`src/rtl/f_pkg.sv`:
```
// Shared types and constants for the F (single-precision) arithmetic unit.
package f_pkg;

  localparam int unsigned QBITS  = 25;
  localparam int unsigned MANT_W = 24;
  localparam int unsigned EXP_W  = 10;
  localparam int unsigned CNT_W  = 5;
  localparam int unsigned FLAG_W = 5;

  typedef enum logic [2:0] {
    RM_RNE = 3'b000,
    RM_RTZ = 3'b001,
    RM_RDN = 3'b010,
    RM_RUP = 3'b011,
    RM_RMM = 3'b100
  } round_mode_e;

  localparam int unsigned FLG_NV = 4;
  localparam int unsigned FLG_DZ = 3;
  localparam int unsigned FLG_OF = 2;
  localparam int unsigned FLG_UF = 1;
  localparam int unsigned FLG_NX = 0;

  localparam logic [31:0] CANON_NAN  = 32'h7FC0_0000;
  localparam logic [30:0] MAX_FINITE = 31'h7F7F_FFFF;
  localparam logic [30:0] INF_MAG    = 31'h7F80_0000;

  typedef enum logic [2:0] {
    DS_IDLE  = 3'd0,
    DS_SPEC  = 3'd1,
    DS_ALIGN = 3'd2,
    DS_CALC  = 3'd3,
    DS_ROUND = 3'd4
  } div_state_e;

  // Operand class; zero includes subnormals (denormals-are-zero).
  typedef struct packed {
    logic nan;
    logic snan;
    logic inf;
    logic zero;
  } fclass_t;

endpackage

```
`src/rtl/F_isNaN.sv`:
```
// Operand classifier: NaN / signaling NaN / infinity / zero (subnormals count as zero).
module F_isNaN
  import f_pkg::*;
(
  input  logic [31:0] x,
  output fclass_t     cls
);

  logic exp_ones;
  logic exp_zero;
  logic frac_nz;

  assign exp_ones = &x[30:23];
  assign exp_zero = ~|x[30:23];
  assign frac_nz  = |x[22:0];

  assign cls.nan  = exp_ones & frac_nz;
  assign cls.snan = exp_ones & frac_nz & ~x[22];
  assign cls.inf  = exp_ones & ~frac_nz;
  assign cls.zero = exp_zero;

endmodule

```
`src/rtl/f_round_unit.sv`:
```
// Round-increment decision shared by the F divider and multiplier.
module f_round_unit
  import f_pkg::*;
(
  input  logic       sign,
  input  logic       lsb,
  input  logic       guard,
  input  logic       sticky,
  input  logic [2:0] mode,
  output logic       incr
);

  logic inexact;

  assign inexact = guard | sticky;

  // Unlisted encodings fall back to round-to-nearest-even.
  always_comb begin
    incr = guard & (sticky | lsb);
    case (mode)
      RM_RTZ:  incr = 1'b0;
      RM_RDN:  incr = sign & inexact;
      RM_RUP:  incr = ~sign & inexact;
      RM_RMM:  incr = guard;
      default: incr = guard & (sticky | lsb);
    endcase
  end

endmodule

```
`src/rtl/f_div_seq.sv`:
```
// Iterative single-precision divider: radix-2 restoring, one quotient bit per cycle.
module f_div_seq
  import f_pkg::*;
(
  input  logic        clk,
  input  logic        reset,
  input  logic        start,
  input  logic [31:0] a,
  input  logic [31:0] b,
  input  logic [2:0]  rounding,
  output logic        busy,
  output logic        done,
  output logic [4:0]  flags,
  output logic [31:0] y
);

  localparam logic [2:0] ST_IDLE  = DS_IDLE;
  localparam logic [2:0] ST_SPEC  = DS_SPEC;
  localparam logic [2:0] ST_ALIGN = DS_ALIGN;
  localparam logic [2:0] ST_CALC  = DS_CALC;
  localparam logic [2:0] ST_ROUND = DS_ROUND;

  logic [2:0]              state, state_n;
  logic                    sign_q, sign_n;
  logic [2:0]              rm_q, rm_n;
  logic [7:0]              ea_q, ea_n, eb_q, eb_n;
  logic signed [EXP_W-1:0] exp_q, exp_n;
  logic [MANT_W+1:0]       rem_q, rem_n;
  logic [MANT_W-1:0]       div_q, div_n;
  logic [QBITS-1:0]        quo_q, quo_n;
  logic [CNT_W-1:0]        cnt_q, cnt_n;
  fclass_t                 ca_q, ca_n, cb_q, cb_n;
  fclass_t                 ca_c, cb_c;
  logic                    busy_n, done_n;
  logic [4:0]              flags_n;
  logic [31:0]             y_n;

  F_isNaN u_cls_a (.x(a), .cls(ca_c));
  F_isNaN u_cls_b (.x(b), .cls(cb_c));

  // Trial subtraction for the restoring step.
  logic [MANT_W+2:0] diff;
  assign diff = {1'b0, rem_q} - (MANT_W+3)'(div_q);

  // Exponent before the quotient normalisation check.
  logic signed [EXP_W-1:0] exp_al;
  assign exp_al = $signed({2'b00, ea_q}) - $signed({2'b00, eb_q}) + 10'sd127;

  // Rounding of the 24-bit quotient with guard and remainder sticky.
  logic                    sticky, inexact, incr, carry, ovf, unf, to_max;
  logic [MANT_W:0]         mant_r;
  logic [22:0]             frac_r;
  logic signed [EXP_W-1:0] exp_r;

  assign sticky  = |rem_q;
  assign inexact = quo_q[0] | sticky;

  f_round_unit u_round (
    .sign  (sign_q),
    .lsb   (quo_q[1]),
    .guard (quo_q[0]),
    .sticky(sticky),
    .mode  (rm_q),
    .incr  (incr)
  );

  assign mant_r = {1'b0, quo_q[QBITS-1:1]} + (MANT_W+1)'(incr);
  assign carry  = mant_r[MANT_W];
  assign frac_r = carry ? 23'd0 : mant_r[22:0];
  assign exp_r  = exp_q + $signed({{(EXP_W-1){1'b0}}, carry});
  assign ovf    = (exp_r >= 10'sd255);
  assign unf    = (exp_r <= 10'sd0);
  assign to_max = (rm_q == RM_RTZ) | ((rm_q == RM_RDN) & ~sign_q) | ((rm_q == RM_RUP) & sign_q);

  // Special-operand result.
  logic [31:0] spec_y;
  logic [4:0]  spec_flags;

  always_comb begin
    spec_y     = {sign_q, 31'd0};
    spec_flags = 5'd0;
    if (ca_q.nan | cb_q.nan) begin
      spec_y             = CANON_NAN;
      spec_flags[FLG_NV] = ca_q.snan | cb_q.snan;
    end else if ((ca_q.zero & cb_q.zero) | (ca_q.inf & cb_q.inf)) begin
      spec_y             = CANON_NAN;
      spec_flags[FLG_NV] = 1'b1;
    end else if (ca_q.inf) begin
      spec_y = {sign_q, INF_MAG};
    end else if (cb_q.zero) begin
      spec_y             = {sign_q, INF_MAG};
      spec_flags[FLG_DZ] = 1'b1;
    end
  end

  // Next-state and next-output logic.
  always_comb begin
    state_n = state;
    sign_n  = sign_q;
    rm_n    = rm_q;
    ea_n    = ea_q;
    eb_n    = eb_q;
    exp_n   = exp_q;
    rem_n   = rem_q;
    div_n   = div_q;
    quo_n   = quo_q;
    cnt_n   = cnt_q;
    ca_n    = ca_q;
    cb_n    = cb_q;
    done_n  = 1'b0;
    flags_n = flags;
    y_n     = y;

    case (state)
      ST_IDLE: begin
        if (start) begin
          sign_n = a[31] ^ b[31];
          rm_n   = rounding;
          ea_n   = a[30:23];
          eb_n   = b[30:23];
          rem_n  = {2'b00, 1'b1, a[22:0]};
          div_n  = {1'b1, b[22:0]};
          quo_n  = '0;
          cnt_n  = '0;
          ca_n   = ca_c;
          cb_n   = cb_c;
          if (ca_c.nan | ca_c.inf | ca_c.zero | cb_c.nan | cb_c.inf | cb_c.zero)
            state_n = ST_SPEC;
          else
            state_n = ST_ALIGN;
        end
      end
      ST_SPEC: begin
        y_n     = spec_y;
        flags_n = spec_flags;
        done_n  = 1'b1;
        state_n = ST_IDLE;
      end
      ST_ALIGN: begin
        // Pre-shift a smaller dividend so the quotient lands in [1,2).
        if (rem_q < (MANT_W+2)'(div_q)) begin
          rem_n = {rem_q[MANT_W:0], 1'b0};
          exp_n = exp_al - 10'sd1;
        end else begin
          exp_n = exp_al;
        end
        cnt_n   = '0;
        state_n = ST_CALC;
      end
      ST_CALC: begin
        if (!diff[MANT_W+2]) begin
          rem_n = {diff[MANT_W:0], 1'b0};
          quo_n = {quo_q[QBITS-2:0], 1'b1};
        end else begin
          rem_n = {rem_q[MANT_W:0], 1'b0};
          quo_n = {quo_q[QBITS-2:0], 1'b0};
        end
        cnt_n = cnt_q + 5'd1;
        if (cnt_q == CNT_W'(QBITS - 1))
          state_n = ST_ROUND;
      end
      ST_ROUND: begin
        flags_n = 5'd0;
        flags_n[FLG_NX] = inexact;
        if (ovf) begin
          y_n = to_max ? {sign_q, MAX_FINITE} : {sign_q, INF_MAG};
          flags_n[FLG_OF] = 1'b1;
          flags_n[FLG_NX] = 1'b1;
        end else if (unf) begin
          y_n = {sign_q, 31'd0};
          flags_n[FLG_UF] = 1'b1;
          flags_n[FLG_NX] = 1'b1;
        end else begin
          y_n = {sign_q, exp_r[7:0], frac_r};
        end
        done_n  = 1'b1;
        state_n = ST_IDLE;
      end
      default: state_n = ST_IDLE;
    endcase

    busy_n = (state_n != ST_IDLE);
  end

  // State, datapath and output registers.
  always_ff @(posedge clk) begin
    if (reset) begin
      state  <= ST_IDLE;
      sign_q <= 1'b0;
      rm_q   <= 3'd0;
      ea_q   <= 8'd0;
      eb_q   <= 8'd0;
      exp_q  <= '0;
      rem_q  <= '0;
      div_q  <= '0;
      quo_q  <= '0;
      cnt_q  <= '0;
      ca_q   <= '0;
      cb_q   <= '0;
      busy   <= 1'b0;
      done   <= 1'b0;
      flags  <= 5'd0;
      y      <= 32'd0;
    end else begin
      state  <= state_n;
      sign_q <= sign_n;
      rm_q   <= rm_n;
      ea_q   <= ea_n;
      eb_q   <= eb_n;
      exp_q  <= exp_n;
      rem_q  <= rem_n;
      div_q  <= div_n;
      quo_q  <= quo_n;
      cnt_q  <= cnt_n;
      ca_q   <= ca_n;
      cb_q   <= cb_n;
      busy   <= busy_n;
      done   <= done_n;
      flags  <= flags_n;
      y      <= y_n;
    end
  end

endmodule

```
`config.mk`:
```
export PLATFORM = asap7
export DESIGN_NAME = f_div_seq
export DESIGN_NICKNAME = d
export VERILOG_FILES = /design/src/rtl/f_pkg.sv /design/src/rtl/F_isNaN.sv /design/src/rtl/f_round_unit.sv /design/src/rtl/f_div_seq.sv
export SDC_FILE = /design/constraint.sdc
export NUM_CORES = 1
export LEC_CHECK = 0
export BUFFER_PORTS_ARGS = -buffer_cell BUFx2_ASAP7_75t_R
export CAP_MARGIN = 20
export CORE_UTILIZATION = 52
export CORNER = BC
export DETAILED_ROUTE_END_ITERATION = 12
export PLACE_DENSITY = 0.69
export SLEW_MARGIN = 30
export SYNTH_ARGS = -nofsm -noshare
export SYNTH_HDL_FRONTEND = slang
export SYNTH_SLANG_ARGS = --single-unit
```
`constraint.sdc`:
```
# times in ps, capacitances in fF
create_clock -name clk -period 1020 [get_ports clk]
set_input_delay 204 -clock clk [delete_from_list [all_inputs] [get_ports clk]]
set_output_delay 204 -clock clk [all_outputs]
set_load 5 [all_outputs]
```
==> After elaboration in Yosys (flattened, before gate mapping) <==
Index checks and enable logic that the tools add are counted.
{ "classes": {"bitwise_logic": 31, "order_cmp": 3, "multipliers": 0, "div_mod_pow": 0, "addsub": 7, "n_eq_ne": 11, "mux": 36, "shift": 0, "reduce_logical": 19} }
{ "op_table": {"columns": ["operator", "count"], "rows": [
  ["2-to-1 mux 31 bit", 4],
  ["2-to-1 mux 26 bit", 3],
  ["case mux 26 bit (3 select lines)", 1],
  ["2-to-1 mux 32 bit", 2],
  ["case mux 32 bit (2 select lines)", 1],
  ["case mux 25 bit (2 select lines)", 1],
  ["OR reduction 23 bit", 2],
  ["subtractor 26 x 24 -> 27 bit", 1],
  ["< comparator 26 x 24 -> 1 bit", 1],
  ["OR reduction 26 bit", 1],
  ["adder 24 x 1 -> 25 bit", 1],
  ["2-to-1 mux 25 bit", 1],
  ["2-to-1 mux 24 bit", 1],
  ["2-to-1 mux 23 bit", 1],
  ["AND reduction 8 bit", 2],
  ["OR reduction 8 bit", 2],
  ["case mux 5 bit (3 select lines)", 1],
  ["AND 1 bit", 13],
  ["== test 3 x 2 -> 1 bit, second input constant", 4],
  ["OR 1 bit", 12],
  ["2-to-1 mux 1 bit", 11],
  ["adder 10 x 2 -> 10 bit", 1],
  ["adder 9 x 8 -> 10 bit, second input constant", 1],
  ["greater-or-equal comparator 10 x 9 -> 1 bit, second input constant", 1],
  ["24 further kinds", 38]
]} }
{ "word_totals": {"ram_bits": 0, "latch_bits": 0, "in_bits": 70, "wordCells": 129, "register_bits": 160, "romBits": 0, "mem_count": 0} }

==> Logic depth before layout (Yosys ltp) <==
Gate-level depths: netlist of run 1.
{ "logic_depth": {"depth_word": 12, "ltp_mapped": 16, "mapped_depth_nobuf": 16} }

==> By module <==
A second synthesis of run 1 with hierarchy kept.
{ "unflattened": {"hier_cells": 1230, "area_unflattened_um2": 157.070} }
{ "by_module_without_submodules": {"columns": ["module", "cells_each", "n_inst", "area_per_inst_um2", "seq_area_each_um2"], "rows": [
  ["f_div_seq", 1175, 1, 151.428, 46.656],
  ["F_isNaN", 24, 2, 2.435, 0.000],
  ["f_round_unit", 7, 1, 0.773, 0.000]
]} }

==> Worst setup path after synthesis of run 1 <==
Ideal clock, no wire load.
{ "synth_path": {"kind": "reg-to-reg", "from": "reg quo_q[12]", "to": "reg y[10]", "setup_time_ps": 15.4, "slack_ps": 634.6, "path_buffers": 2, "arrival_time_ps": 370.0, "synth_period_minus_slack_ps": 385.4, "path_stages_with_launch": 13, "path_cell_list": "DFFHQNx1 -> OR3x1 -> OR4x1 -> OR3x1 -> OR5x1 -> OR4x1 -> BUFx6f -> OR5x1 -> XOR2x2 -> OR3x2 -> NOR3x2 -> BUFx6f -> AO221x1"} }
{ "synth_between": {"elab_chain_len": 6, "word_cells_on_any_way": 8} }
{ "synth_rtl": {"columns": ["element", "line", "source"], "rows": [
  ["from (decl)", "f_div_seq.sv:30", "logic [QBITS-1:0] quo_q, quo_n;"],
  ["from (signal assigned)", "f_div_seq.sv:213", "quo_q <= quo_n;"],
  ["adder 24 x 1 -> 25 bit *", "f_div_seq.sv:67", "assign mant_r = {1'b0, quo_q[QBITS-1:1]} + (MANT_W+1)'(incr);"],
  ["adder 10 x 2 -> 10 bit", "f_div_seq.sv:70", "assign exp_r = exp_q + $signed({{(EXP_W-1){1'b0}}, carry});"],
  ["<= comparator 10 x 1 -> 1 bit", "f_div_seq.sv:72", "assign unf = (exp_r <= 10'sd0);"],
  ["2-to-1 mux 31 bit", "f_div_seq.sv:169", "end else if (unf) begin"],
  ["2-to-1 mux 31 bit *", "f_div_seq.sv:165", "if (ovf) begin"],
  ["case mux 32 bit (2 select lines) *", "f_div_seq.sv:114", "case (state)"],
  ["to (signal assigned)", "f_div_seq.sv:220", "y <= y_n;"],
  ["to (decl)", "f_div_seq.sv:14", "output logic [31:0] y"]
]} }
Mark *: on every way between the ends. The rest lies on a longest branch, timed or not.
A chain may end at the register's enable or synchronous reset.

==> Worst setup path in the final report of run 1 <==
{ "layout_path": {"from": "reg div_q[0]", "to": "reg rem_q[23]"} }
{ "layout_between": {"elab_chain_len": 3, "word_cells_on_any_way": 6} }
{ "layout_rtl": {"columns": ["element", "line", "source"], "rows": [
  ["from (decl)", "f_div_seq.sv:29", "logic [MANT_W-1:0] div_q, div_n;"],
  ["from (signal assigned)", "f_div_seq.sv:212", "div_q <= div_n;"],
  ["subtractor 26 x 24 -> 27 bit / < comparator 26 x 24 -> 1 bit (equally long branches)", "f_div_seq.sv:43, f_div_seq.sv:141", null],
  ["2-to-1 mux 26 bit / inequality test 2 bit (equally long branches)", null, null],
  ["case mux 26 bit (3 select lines) / AND reduction 3 bit (equally long branches)", null, null],
  ["to (signal assigned)", "f_div_seq.sv:211", "rem_q <= rem_n;"],
  ["to (decl)", "f_div_seq.sv:28", "logic [MANT_W+1:0] rem_q, rem_n;"]
]} }
Several ways; a longest one is shown, not always the timed one.

==> flow_metrics.py, run 1 <==
metrics = {
    "routing": {
        "drc": 0,
        "vias_per_cell": 8.09,
        "routed_wl_mm": 3.18,
        "routedWlPerCell_microns": 2.35,
        "drt_iter0_markers": 320,
        "wl_m3_mm": 1.49,
        "routedLengthm2_mm": 1.33,
        "num_vias": 10969,
        "dr.pass1.iters": 4,
        "wl_m4_microns": 276,
        "ant_nets": 0,
    },
    "run_status": {
        "status": "finished, final reports clean",
    },
    "layout": {
        "drive_gt1_share_pct": 40.3,
        "regArea_sq_um": 46.7,
        "utilization_pct": 57.7,
        "multi_input_area_sq_um": 91.6,
        "area_growth_pct": 8.94,
        "antenna_cells": 0,
        "fin_area_sq_um": 164,
        "fin_nets": 1295,
        "fillers": 1519,
    },
    "clock_tree": {
        "cts_num_sinks": 160,
        "cts.htree.levels": 4,
        "cts_resized": 0,
        "cts_setup_buffers": 0,
        "numCtsBuffers": 17,
        "clock_latency_ps": 64,
        "cts_tree": "done",
        "clkSlewWorstSetupHoldPaths_ps": 15,
        "cts-root-buf": "BUFx4",
        "clockBufferDepth": 2,
        "postCtsHoldBufs": 0,
    },
    "yosys": {
        "synth_top_area_cell": "DFFHQNx1",
        "ys.flop_type": "DFFHQNx1",
        "avgSynthCellArea_sq_um": 0.129,
        "synthCells": 1169,
        "synth_area_leaders": "DFFHQNx1, OA211x2, XNOR2x2",
        "synthMostInstantiatedCell": "DFFHQNx1",
        "ys_top_cells_by_count": "DFFHQNx1, INVx1, OA211x2, BUFx2, OR3x1",
        "syn_nets": 1245,
        "ys_seq_area_share_pct": 31.0,
        "async_flop_share_pct": 0,
        "ys_seq_elements": 160,
        "netlist_area_sq_um": 150,
        "synth_top_area_share_pct": 31.0,
        "synth_cell_types": 41,
        "yosysWarnings": 1,
    },
    "pwr": {
        "internal_power_mw": 0.550,
        "p_seq_share_pct": 33.7,
        "power_frac_comb_pct": 37.3,
        "sw_frac_of_total_pct": 35.7,
        "pwr-share-clk_pct": 29.0,
        "vdd_drop_max_mv": 1.65,
        "p_sw_mw": 0.305,
        "powerDensity_nw_per_um2": 5220,
        "leakage_nw": 103,
    },
    "place": {
        "dpl-instance-area_sq_um": 156,
        "place_hpwl_mm": 2.31,
        "gp_congestion": 0.596,
        "portBuffers": 108,
    },
    "setup_path": {
        "worstPathArrival_ps": 506,
        "cp_num_buf_inv": 1,
        "slowest_stage": "AO21x1",
        "crit_type": "flop to flop",
        "path_cells": "INVx1 > NAND2x1 > FAx1 > MAJx2 > MAJx2 > OA21x2 > OA31x2 > AO21x1 > OA21x2 > OAI21x1 > AO21x1 > AO221x1 > OA31x2",
        "cp.required_ps": 1074,
        "worst_setup_path_start_kind": "flop",
        "slowest_delay_ps": 97,
        "cp_max_fo": 28,
        "crit_path_end_kind": "flop",
        "cp_top_family": "compound AO/OA/AOI/OAI gates",
    },
    "global_route": {
        "grt_pass1_vias": 9787,
        "track_usage_pct": 10.5,
        "grt-ovfl-total": 0,
        "grt_max_degree": 81,
        "grt_pass1_wl_mm": 4.95,
    },
    "die": {
        "fp-row-count": 62,
        "die_h_microns": 19.0,
        "dieArea_sq_um": 361,
        "core_sq_um": 284,
        "die_w_microns": 19.0,
        "ios": 109,
        "start_util_pct": 53.0,
    },
    "sta": {
        "tightest_slew_ps": 200,
        "period_share_pct": 44.3,
        "maxSlewViolCount": 0,
        "fmax_ghz": 2.21,
        "hold_violations": 0,
        "fin_crit_ps": 452,
        "hold_ws_ps": 35.8,
        "worst_slew_margin_rel_pct": 37.5,
        "setup_viol": 0,
        "grt_setup_unrepaired": "no",
        "finClkSkew_ps": 4.45,
        "setup_tns_ps": 0,
    },
    "min_path": {
        "holdCritPathClass": "flop to flop",
    },
    "job": {
        "maxCapViolations": 0,
    },
}
-- final timing paths --
check                                            start  depth (start not counted)  slack, ps                endpoint
worst max-delay path             div_q[0]$_SDFFE_PP0P_                         13        568  rem_q[23]$_SDFFE_PP0P_
worst max register to register   div_q[0]$_SDFFE_PP0P_                         13        568  rem_q[23]$_SDFFE_PP0P_
worst min register to register  quo_q[24]$_SDFFE_PP0P_                          1         36  quo_q[24]$_SDFFE_PP0P_
worst min-delay path            quo_q[24]$_SDFFE_PP0P_                          1         36  quo_q[24]$_SDFFE_PP0P_
-- cells in the final DEF, fill, tap and decap left out, drive strengths merged, types with 6 or more instances in the layout --
cell type,netlist,final
OR3,68,68
OAI21,18,18
OR5,12,12
MAJ,21,21
FA,6,6
OR2,55,55
AND4,24,24
AND5,7,7
INV,133,138
AO32,6,6
AO21,38,38
NAND2,56,56
OR4,30,30
CKINVDC,0,9
XNOR2,53,53
DFFHQN,160,160
NOR3,14,14
AOI21,17,17
AO22,7,7
NOR2,27,27
AOI211,6,6
OAI22,30,30
AOI221,25,25
OA211,80,80
XOR2,27,27
AO221,19,19
BUF,83,132
AND2,48,48
OA21,55,55
AND3,30,30
-- worst register-to-register path: stages (launching register included) --
cell	delay (ps)
DFFHQNx1	39
INVx1	12
NAND2x1	14
FAx1	24
MAJx2	27
MAJx2	21
OA21x2	19
OA31x2	19
AO21x1	20
OA21x2	26
OAI21x1	60
AO21x1	99
AO221x1	45
OA31x2	20
-- state kept, by name, summed over array words and instances, names as in the netlist, 3 cells and up --
register and flops:
rem_q 26, exp_q 10, cnt_q 5, eb_q 8, quo_q 25, state 3, div_q 24, ca_q 4
ea_q 8, cb_q 4, y 32, rm_q 3, flags 5
-- per-layer routing --
metal	track usage [%]	vias to the layer above	part of all wire, %
M1	-	4236	-
M2	25.7	6034	42
M3	20.4	604	47
M4	2.63	95	8.7
M5	2.71	0	2.8
M6	0	0	0
M7	0	-	0
-- final cells by class --
cell class              instances  area share (%)
repair buffers                114            5.23
well taps                     124            2.21
multi-input cells             793            55.9
inverters                     133            3.55
flip-flops and latches        160            28.5
clock buffers                  18            2.32
clock inverters                14            2.28
-- through the flow --
step | setup slack [ps] | power (mW) | instances
after floorplan | 635 | 0.583 | 1169
after global placement | 572 | 0.610 | 1322
after detailed placement | 571 | 0.612 | 1324
after CTS | 573 | 0.853 | 1356
after global routing | 559 | 0.875 | 1356
final | 568 | 0.854 | 1356
-- power groups by stage --
| stage | clock network [mW] | logic, mW | registers (mW) |
|---|---|---|---|
| 2_1_floorplan | 0 | 0.299 | 0.284 |
| 3_3_place_gp | 0 | 0.315 | 0.295 |
| 3_5_place_dp | 0 | 0.316 | 0.296 |
| 4_1_cts | 0.249 | 0.317 | 0.288 |
| 5_1_grt | 0.257 | 0.330 | 0.289 |
| 6_report | 0.248 | 0.318 | 0.288 |
-- logic make-up after synthesis --
| kind of cell | after synthesis | share of synthesized area (%) |
|---|---|---|
| AND/OR/NAND/NOR | 372 | 23.4 |
| AO/OA/AOI/OAI | 314 | 26.4 |
| buffers and inverters | 216 | 8.05 |
| flip-flops | 160 | 31.0 |
| XOR/XNOR | 80 | 8.54 |
| adder cells (fa/ha/maj) | 27 | 2.65 |
Power figures use the tool's default switching activity.
==> run 2, diff against run 1 <==
==> constraint.sdc (replaced) <==
# times in ps, capacitances in fF
create_clock -name clk -period 450 [get_ports clk]
set_input_delay 90 -clock clk [delete_from_list [all_inputs] [get_ports clk]]
set_output_delay 90 -clock clk [all_outputs]
set_load 5 [all_outputs]
==> run 2 against run 1 <==
Compared with the run above:
- via count is 0.71% lower
- setup slack worse by 520 ps
- non-clock buffer count is 14 higher
- cell count is 1.0% higher
- first-iteration DRC count is 28% lower
- worst hold slack better by 0.45 ps
- core utilization is 0.25 points higher
- register-to-register slack worse by 520 ps
- critical path depth is 2 lower
- die area stayed put
- clock power is 130% higher
- highest routed layer unchanged
- sequential share of layout area is 0.12 points lower
==> flow_metrics.py, run 2 (synthesis results as in run 1) <==
metrics = {
    "routing": {
        "drc": 0,
        "ant_nets": 0,
        "vias_per_cell": 7.95,
        "routed_wl_mm": 3.15,
        "num_vias": 10891,
        "dr.pass1.iters": 4,
        "routedWlPerCell_microns": 2.30,
        "drt_iter0_markers": 229,
    },
    "die": {
        "fp-row-count": 62,
        "die_h_microns": 19.0,
        "dieArea_sq_um": 361,
        "die_w_microns": 19.0,
        "ios": 109,
        "start_util_pct": 53.0,
        "core_sq_um": 284,
    },
    "layout": {
        "antenna_cells": 0,
        "regArea_sq_um": 46.7,
        "fillers": 1518,
        "final_common_cell": "DFFHQNx1",
        "area_growth_pct": 9.42,
        "drive_gt1_share_pct": 40.9,
        "reg.largest.list": "y x32, rem_q x26, quo_q x25",
        "final_cell_mix": "DFFHQNx1, INVx1, BUFx2, OA211x2, OR3x1",
        "fin_nets": 1309,
        "top_register": "y",
        "largest_register_ffs": 32,
        "multi_input_area_sq_um": 91.6,
    },
    "setup_path": {
        "worst_setup_path_start_kind": "flop",
        "r2r_end": "y[20]$_SDFFE_PP0P_",
        "crit_type": "flop to flop",
        "rrSetupSlack_ps": 43,
        "cp.required_ps": 511,
        "r2r-start": "quo_q[12]$_SDFFE_PP0P_",
        "cp_max_fo": 16,
        "rr_worst_depth": 11,
        "worstPathArrival_ps": 468,
        "crit_path_end_kind": "flop",
    },
    "pwr": {
        "vdd_drop_max_mv": 3.84,
        "powerDensity_nw_per_um2": 11900,
        "finalPower_mw": 1.95,
        "leakage_nw": 104,
    },
    "sta": {
        "finClkSkew_ps": 4.72,
        "setup_tns_ps": 0,
        "hold_ws_ps": 36.2,
        "setup_viol": 0,
        "grt_setup_unrepaired": "no",
        "hold_violations": 0,
        "tightest_slew_ps": 163,
        "fin_crit_ps": 407,
        "maxSlewViolCount": 0,
        "worst_slew_margin_rel_pct": 48.9,
        "fmax_ghz": 2.46,
        "period_share_pct": 90.4,
    },
    "clock_tree": {
        "clkSlewWorstSetupHoldPaths_ps": 14,
        "clock_latency_ps": 64,
        "cts_num_sinks": 160,
        "cts.htree.levels": 4,
        "cts-root-buf": "BUFx4",
        "postCtsHoldBufs": 0,
        "cts_tree": "done",
        "clockBufferDepth": 2,
        "numCtsBuffers": 17,
        "cts_setup_buffers": 0,
        "cts_resized": 0,
    },
    "global_route": {
        "grt-ovfl-total": 0,
        "track_usage_pct": 10.3,
        "grt_max_degree": 53,
        "grt_pass1_vias": 9665,
        "grt_pass1_wl_mm": 4.83,
    },
    "run_status": {
        "status": "finished, final reports clean",
    },
    "min_path": {
        "min_path_cells": 1,
        "min_from": "quo_q[24]$_SDFFE_PP0P_",
        "hold_end": "quo_q[24]$_SDFFE_PP0P_",
        "holdCritPathClass": "flop to flop",
    },
    "job": {
        "maxCapViolations": 0,
    },
    "place": {
        "portBuffers": 108,
        "place_hpwl_mm": 2.33,
        "gp_congestion": 0.591,
    },
}
## run 2: how the worst max path moves through the flow
| stage | startpoint | end | cells after the start |
|---|---|---|---|
| after floorplan | quo_q[12]$_SDFFE_PP0P_ | y[10]$_SDFFE_PP0P_ | 12 |
| after global placement | quo_q[12]$_SDFFE_PP0P_ | y[20]$_SDFFE_PP0P_ | 11 |
| after detailed placement | quo_q[12]$_SDFFE_PP0P_ | y[20]$_SDFFE_PP0P_ | 11 |
| after CTS | quo_q[12]$_SDFFE_PP0P_ | y[20]$_SDFFE_PP0P_ | 11 |
| after global routing | quo_q[12]$_SDFFE_PP0P_ | y[20]$_SDFFE_PP0P_ | 11 |
| final | quo_q[12]$_SDFFE_PP0P_ | y[20]$_SDFFE_PP0P_ | 11 |
## run 2: critical path, cell delays in order (launching register included)
cell and delay, ps:
DFFHQNx1 52, OR3x1 31, OR4x1 32, OR3x1 27, OR5x1 42, OR4x1 36, BUFx3 23, XNOR2x1 20
OR4x1 39, AOI21x1 30, NOR3x2 35, AO221x1 31
## run 2: final cells by class
type                            count  area share (%)
Tap cell                          124            2.20
Sequential cell                   160            28.4
Clock buffer                       21            2.77
Timing Repair Buffer              128            5.85
Inverter                          133            3.54
Clock inverter                     11            1.61
Multi-Input combinational cell    793            55.7
## run 2: report_power, final
part | internal, mW | switching [mW] | total (mW)
logic | 0.384 | 0.349 | 0.733
registers | 0.591 | 0.0570 | 0.648
clock network | 0.313 | 0.258 | 0.571
total | 1.29 | 0.664 | 1.95
## run 2: per-layer routing
metal	track usage (%)	wire length, microns	vias to the layer above
M1	-	-	4264
M5	2.22	67	0
M2	24.7	1320	5968
M3	21.0	1510	577
M4	2.20	249	82
M6	0	0	0
M7	0	0	-
## run 2: through the flow
| step | setup slack [ps] | util [%] | std cells | cell area [sq um] |
|---|---|---|---|---|
| 3_3_place_gp | 51.2 | 55.4 | 1338 | 157 |
| 6_report | 43.3 | 58.0 | 1370 | 165 |
| 5_1_grt | 35.9 | 58.0 | 1370 | 165 |
| 4_1_cts | 47.1 | 58.0 | 1370 | 165 |
| 3_5_place_dp | 44.1 | 55.4 | 1338 | 157 |
| 2_1_floorplan | 64.6 | - | 1169 | 150 |
==> run 3, diff against run 2 <==
--- a/config.mk
+++ b/config.mk
@@ -11,6 +11,8 @@
 export CORNER = BC
 export DETAILED_ROUTE_END_ITERATION = 12
 export PLACE_DENSITY = 0.69
+export RECOVER_POWER = 100
+export SETUP_SLACK_MARGIN = 30.0
 export SLEW_MARGIN = 30
 export SYNTH_ARGS = -nofsm -noshare
 export SYNTH_HDL_FRONTEND = slang
==> run 3 against run 2 <==
Compared with the run above:
- worst hold slack is essentially flat
- flip-flop and latch count is the same
- critical path type unchanged
- first-iteration DRC count grew 4.8%
- cell count is the same
- critical endpoint unchanged
- largest power group unchanged
==> flow_metrics.py, run 3 (synthesis results as in run 1) <==
metrics = {
    "die": {
        "die_w_microns": 19.0,
        "ios": 109,
        "fp-row-count": 62,
        "start_util_pct": 53.0,
        "die_h_microns": 19.0,
        "dieArea_sq_um": 361,
        "core_sq_um": 284,
    },
    "clock_tree": {
        "clkSlewWorstSetupHoldPaths_ps": 14,
        "cts_tree": "done",
        "postCtsHoldBufs": 0,
        "numCtsBuffers": 17,
        "clockBufferDepth": 2,
        "cts.htree.levels": 4,
        "cts-root-buf": "BUFx4",
        "clock_latency_ps": 64,
        "cts_resized": 0,
        "cts_num_sinks": 160,
        "cts_setup_buffers": 0,
    },
    "sta": {
        "setup_viol": 0,
        "period_share_pct": 91.5,
        "tightest_slew_ps": 173,
        "hold_violations": 0,
        "fin_crit_ps": 412,
        "grt_setup_unrepaired": "no",
        "hold_ws_ps": 36.2,
        "finClkSkew_ps": 4.73,
        "worst_slew_margin_rel_pct": 45.9,
        "setup_tns_ps": 0,
        "fmax_ghz": 2.43,
        "maxSlewViolCount": 0,
    },
    "layout": {
        "final_cell_mix": "DFFHQNx1, INVx1, BUFx2, OA211x2, OR3x1",
        "fillers": 1528,
        "top_register": "y",
        "reg.largest.list": "y x32, rem_q x26, quo_q x25",
        "antenna_cells": 0,
        "area_growth_pct": 9.31,
        "final_common_cell": "DFFHQNx1",
        "largest_register_ffs": 32,
        "drive_gt1_share_pct": 40.9,
        "fin_area_sq_um": 164,
        "fin_nets": 1309,
    },
    "min_path": {
        "holdCritPathClass": "flop to flop",
        "min_path_cells": 1,
    },
    "setup_path": {
        "worst_setup_path_start_kind": "flop",
        "worstPathArrival_ps": 473,
        "slowest_stage": "DFFHQNx1",
        "cp_top_family": "simple AND/OR/NAND/NOR gates",
        "crit_top_cell": "OR4x1",
        "slowest_delay_ps": 52,
        "cp_num_buf_inv": 1,
        "crit_path_end_kind": "flop",
        "crit_cells": 11,
        "cp.required_ps": 511,
        "rr_worst_depth": 11,
        "cp_max_fo": 16,
        "path_cells": "OR3x1 > OR4x1 > OR3x1 > OR5x1 > OR4x1 > BUFx2 > XNOR2x1 > OR4x1 > AOI21x1 > NOR3x2 > AO221x1",
        "crit_type": "flop to flop",
    },
    "pwr": {
        "pwr-share-clk_pct": 29.3,
        "powerDensity_nw_per_um2": 11900,
        "power_frac_comb_pct": 37.5,
        "vdd_drop_max_mv": 3.73,
        "p_seq_share_pct": 33.2,
        "p_sw_mw": 0.663,
        "finalPower_mw": 1.95,
        "leakage_nw": 104,
        "sw_frac_of_total_pct": 34.0,
        "internal_power_mw": 1.29,
    },
    "job": {
        "maxCapViolations": 0,
    },
    "global_route": {
        "track_usage_pct": 10.3,
        "grt_pass1_wl_mm": 4.83,
        "grt-ovfl-total": 0,
        "grt_pass1_vias": 9665,
        "grt_max_degree": 53,
    },
    "routing": {
        "dr.pass1.iters": 4,
        "drc": 0,
        "num_vias": 10893,
        "ant_nets": 0,
        "drt_iter0_markers": 240,
        "routed_wl_mm": 3.14,
        "routedWlPerCell_microns": 2.29,
        "vias_per_cell": 7.95,
    },
    "place": {
        "portBuffers": 108,
        "place_hpwl_mm": 2.33,
        "dpl-instance-area_sq_um": 157,
        "gp_congestion": 0.591,
    },
    "run_status": {
        "status": "finished, final reports clean",
    },
}
-- run 3: power by group through the flow --
stage          Clock, mW  Combinational [mW]  Sequential, mW
2_1_floorplan          0               0.678           0.643
3_3_place_gp           0               0.726           0.664
3_5_place_dp           0               0.728           0.665
4_1_cts            0.574               0.730           0.648
5_1_grt            0.592               0.757           0.650
6_report           0.571               0.731           0.648
-- run 3: area by class of cell --
| cell class | count | area (sq um) | share of cell area, % |
|---|---|---|---|
| clock buffers | 21 | 4.55 | 2.77 |
| multi-input cells | 793 | 91.6 | 55.7 |
| inverters | 133 | 5.82 | 3.54 |
| well taps | 124 | 3.62 | 2.20 |
| clock inverters | 11 | 2.65 | 1.61 |
| flip-flops and latches | 160 | 46.7 | 28.4 |
| repair buffers | 128 | 9.46 | 5.76 |
-- run 3: routing by layer --
metal	GRT usage [%]	wire, microns	vias to the layer above
M7	0	0	-
M6	0	0	0
M5	2.22	66	0
M4	2.20	254	80
M3	21.0	1510	586
M2	24.7	1310	5963
M1	-	-	4264
-- run 3: worst register-to-register path: cells and delay by family, from the launching register on --
family | cells | stage delay, ps
buf+inv | 1 | 27
simple gates | 7 | 243
compound gates | 2 | 64
xor+xnor | 1 | 22
flops | 1 | 52
-- run 3: worst paths after layout --
path / startpoint / to / slack [ps]
worst max-delay path: quo_q[12]$_SDFFE_PP0P_ / y[20]$_SDFFE_PP0P_ / 38
worst max register to register: quo_q[12]$_SDFFE_PP0P_ / y[20]$_SDFFE_PP0P_ / 38
worst min-delay path: quo_q[24]$_SDFFE_PP0P_ / quo_q[24]$_SDFFE_PP0P_ / 36
worst min register to register: quo_q[24]$_SDFFE_PP0P_ / quo_q[24]$_SDFFE_PP0P_ / 36
-- run 3: through the flow --
stage          instances  utilization [%]  worst slack [ps]
3_3_place_gp        1338             55.4              51.2
6_report            1370             57.9              38.2
4_1_cts             1370             58.0              47.1
5_1_grt             1370             57.9              30.9
3_5_place_dp        1338             55.4              44.1
2_1_floorplan       1169                -              64.6
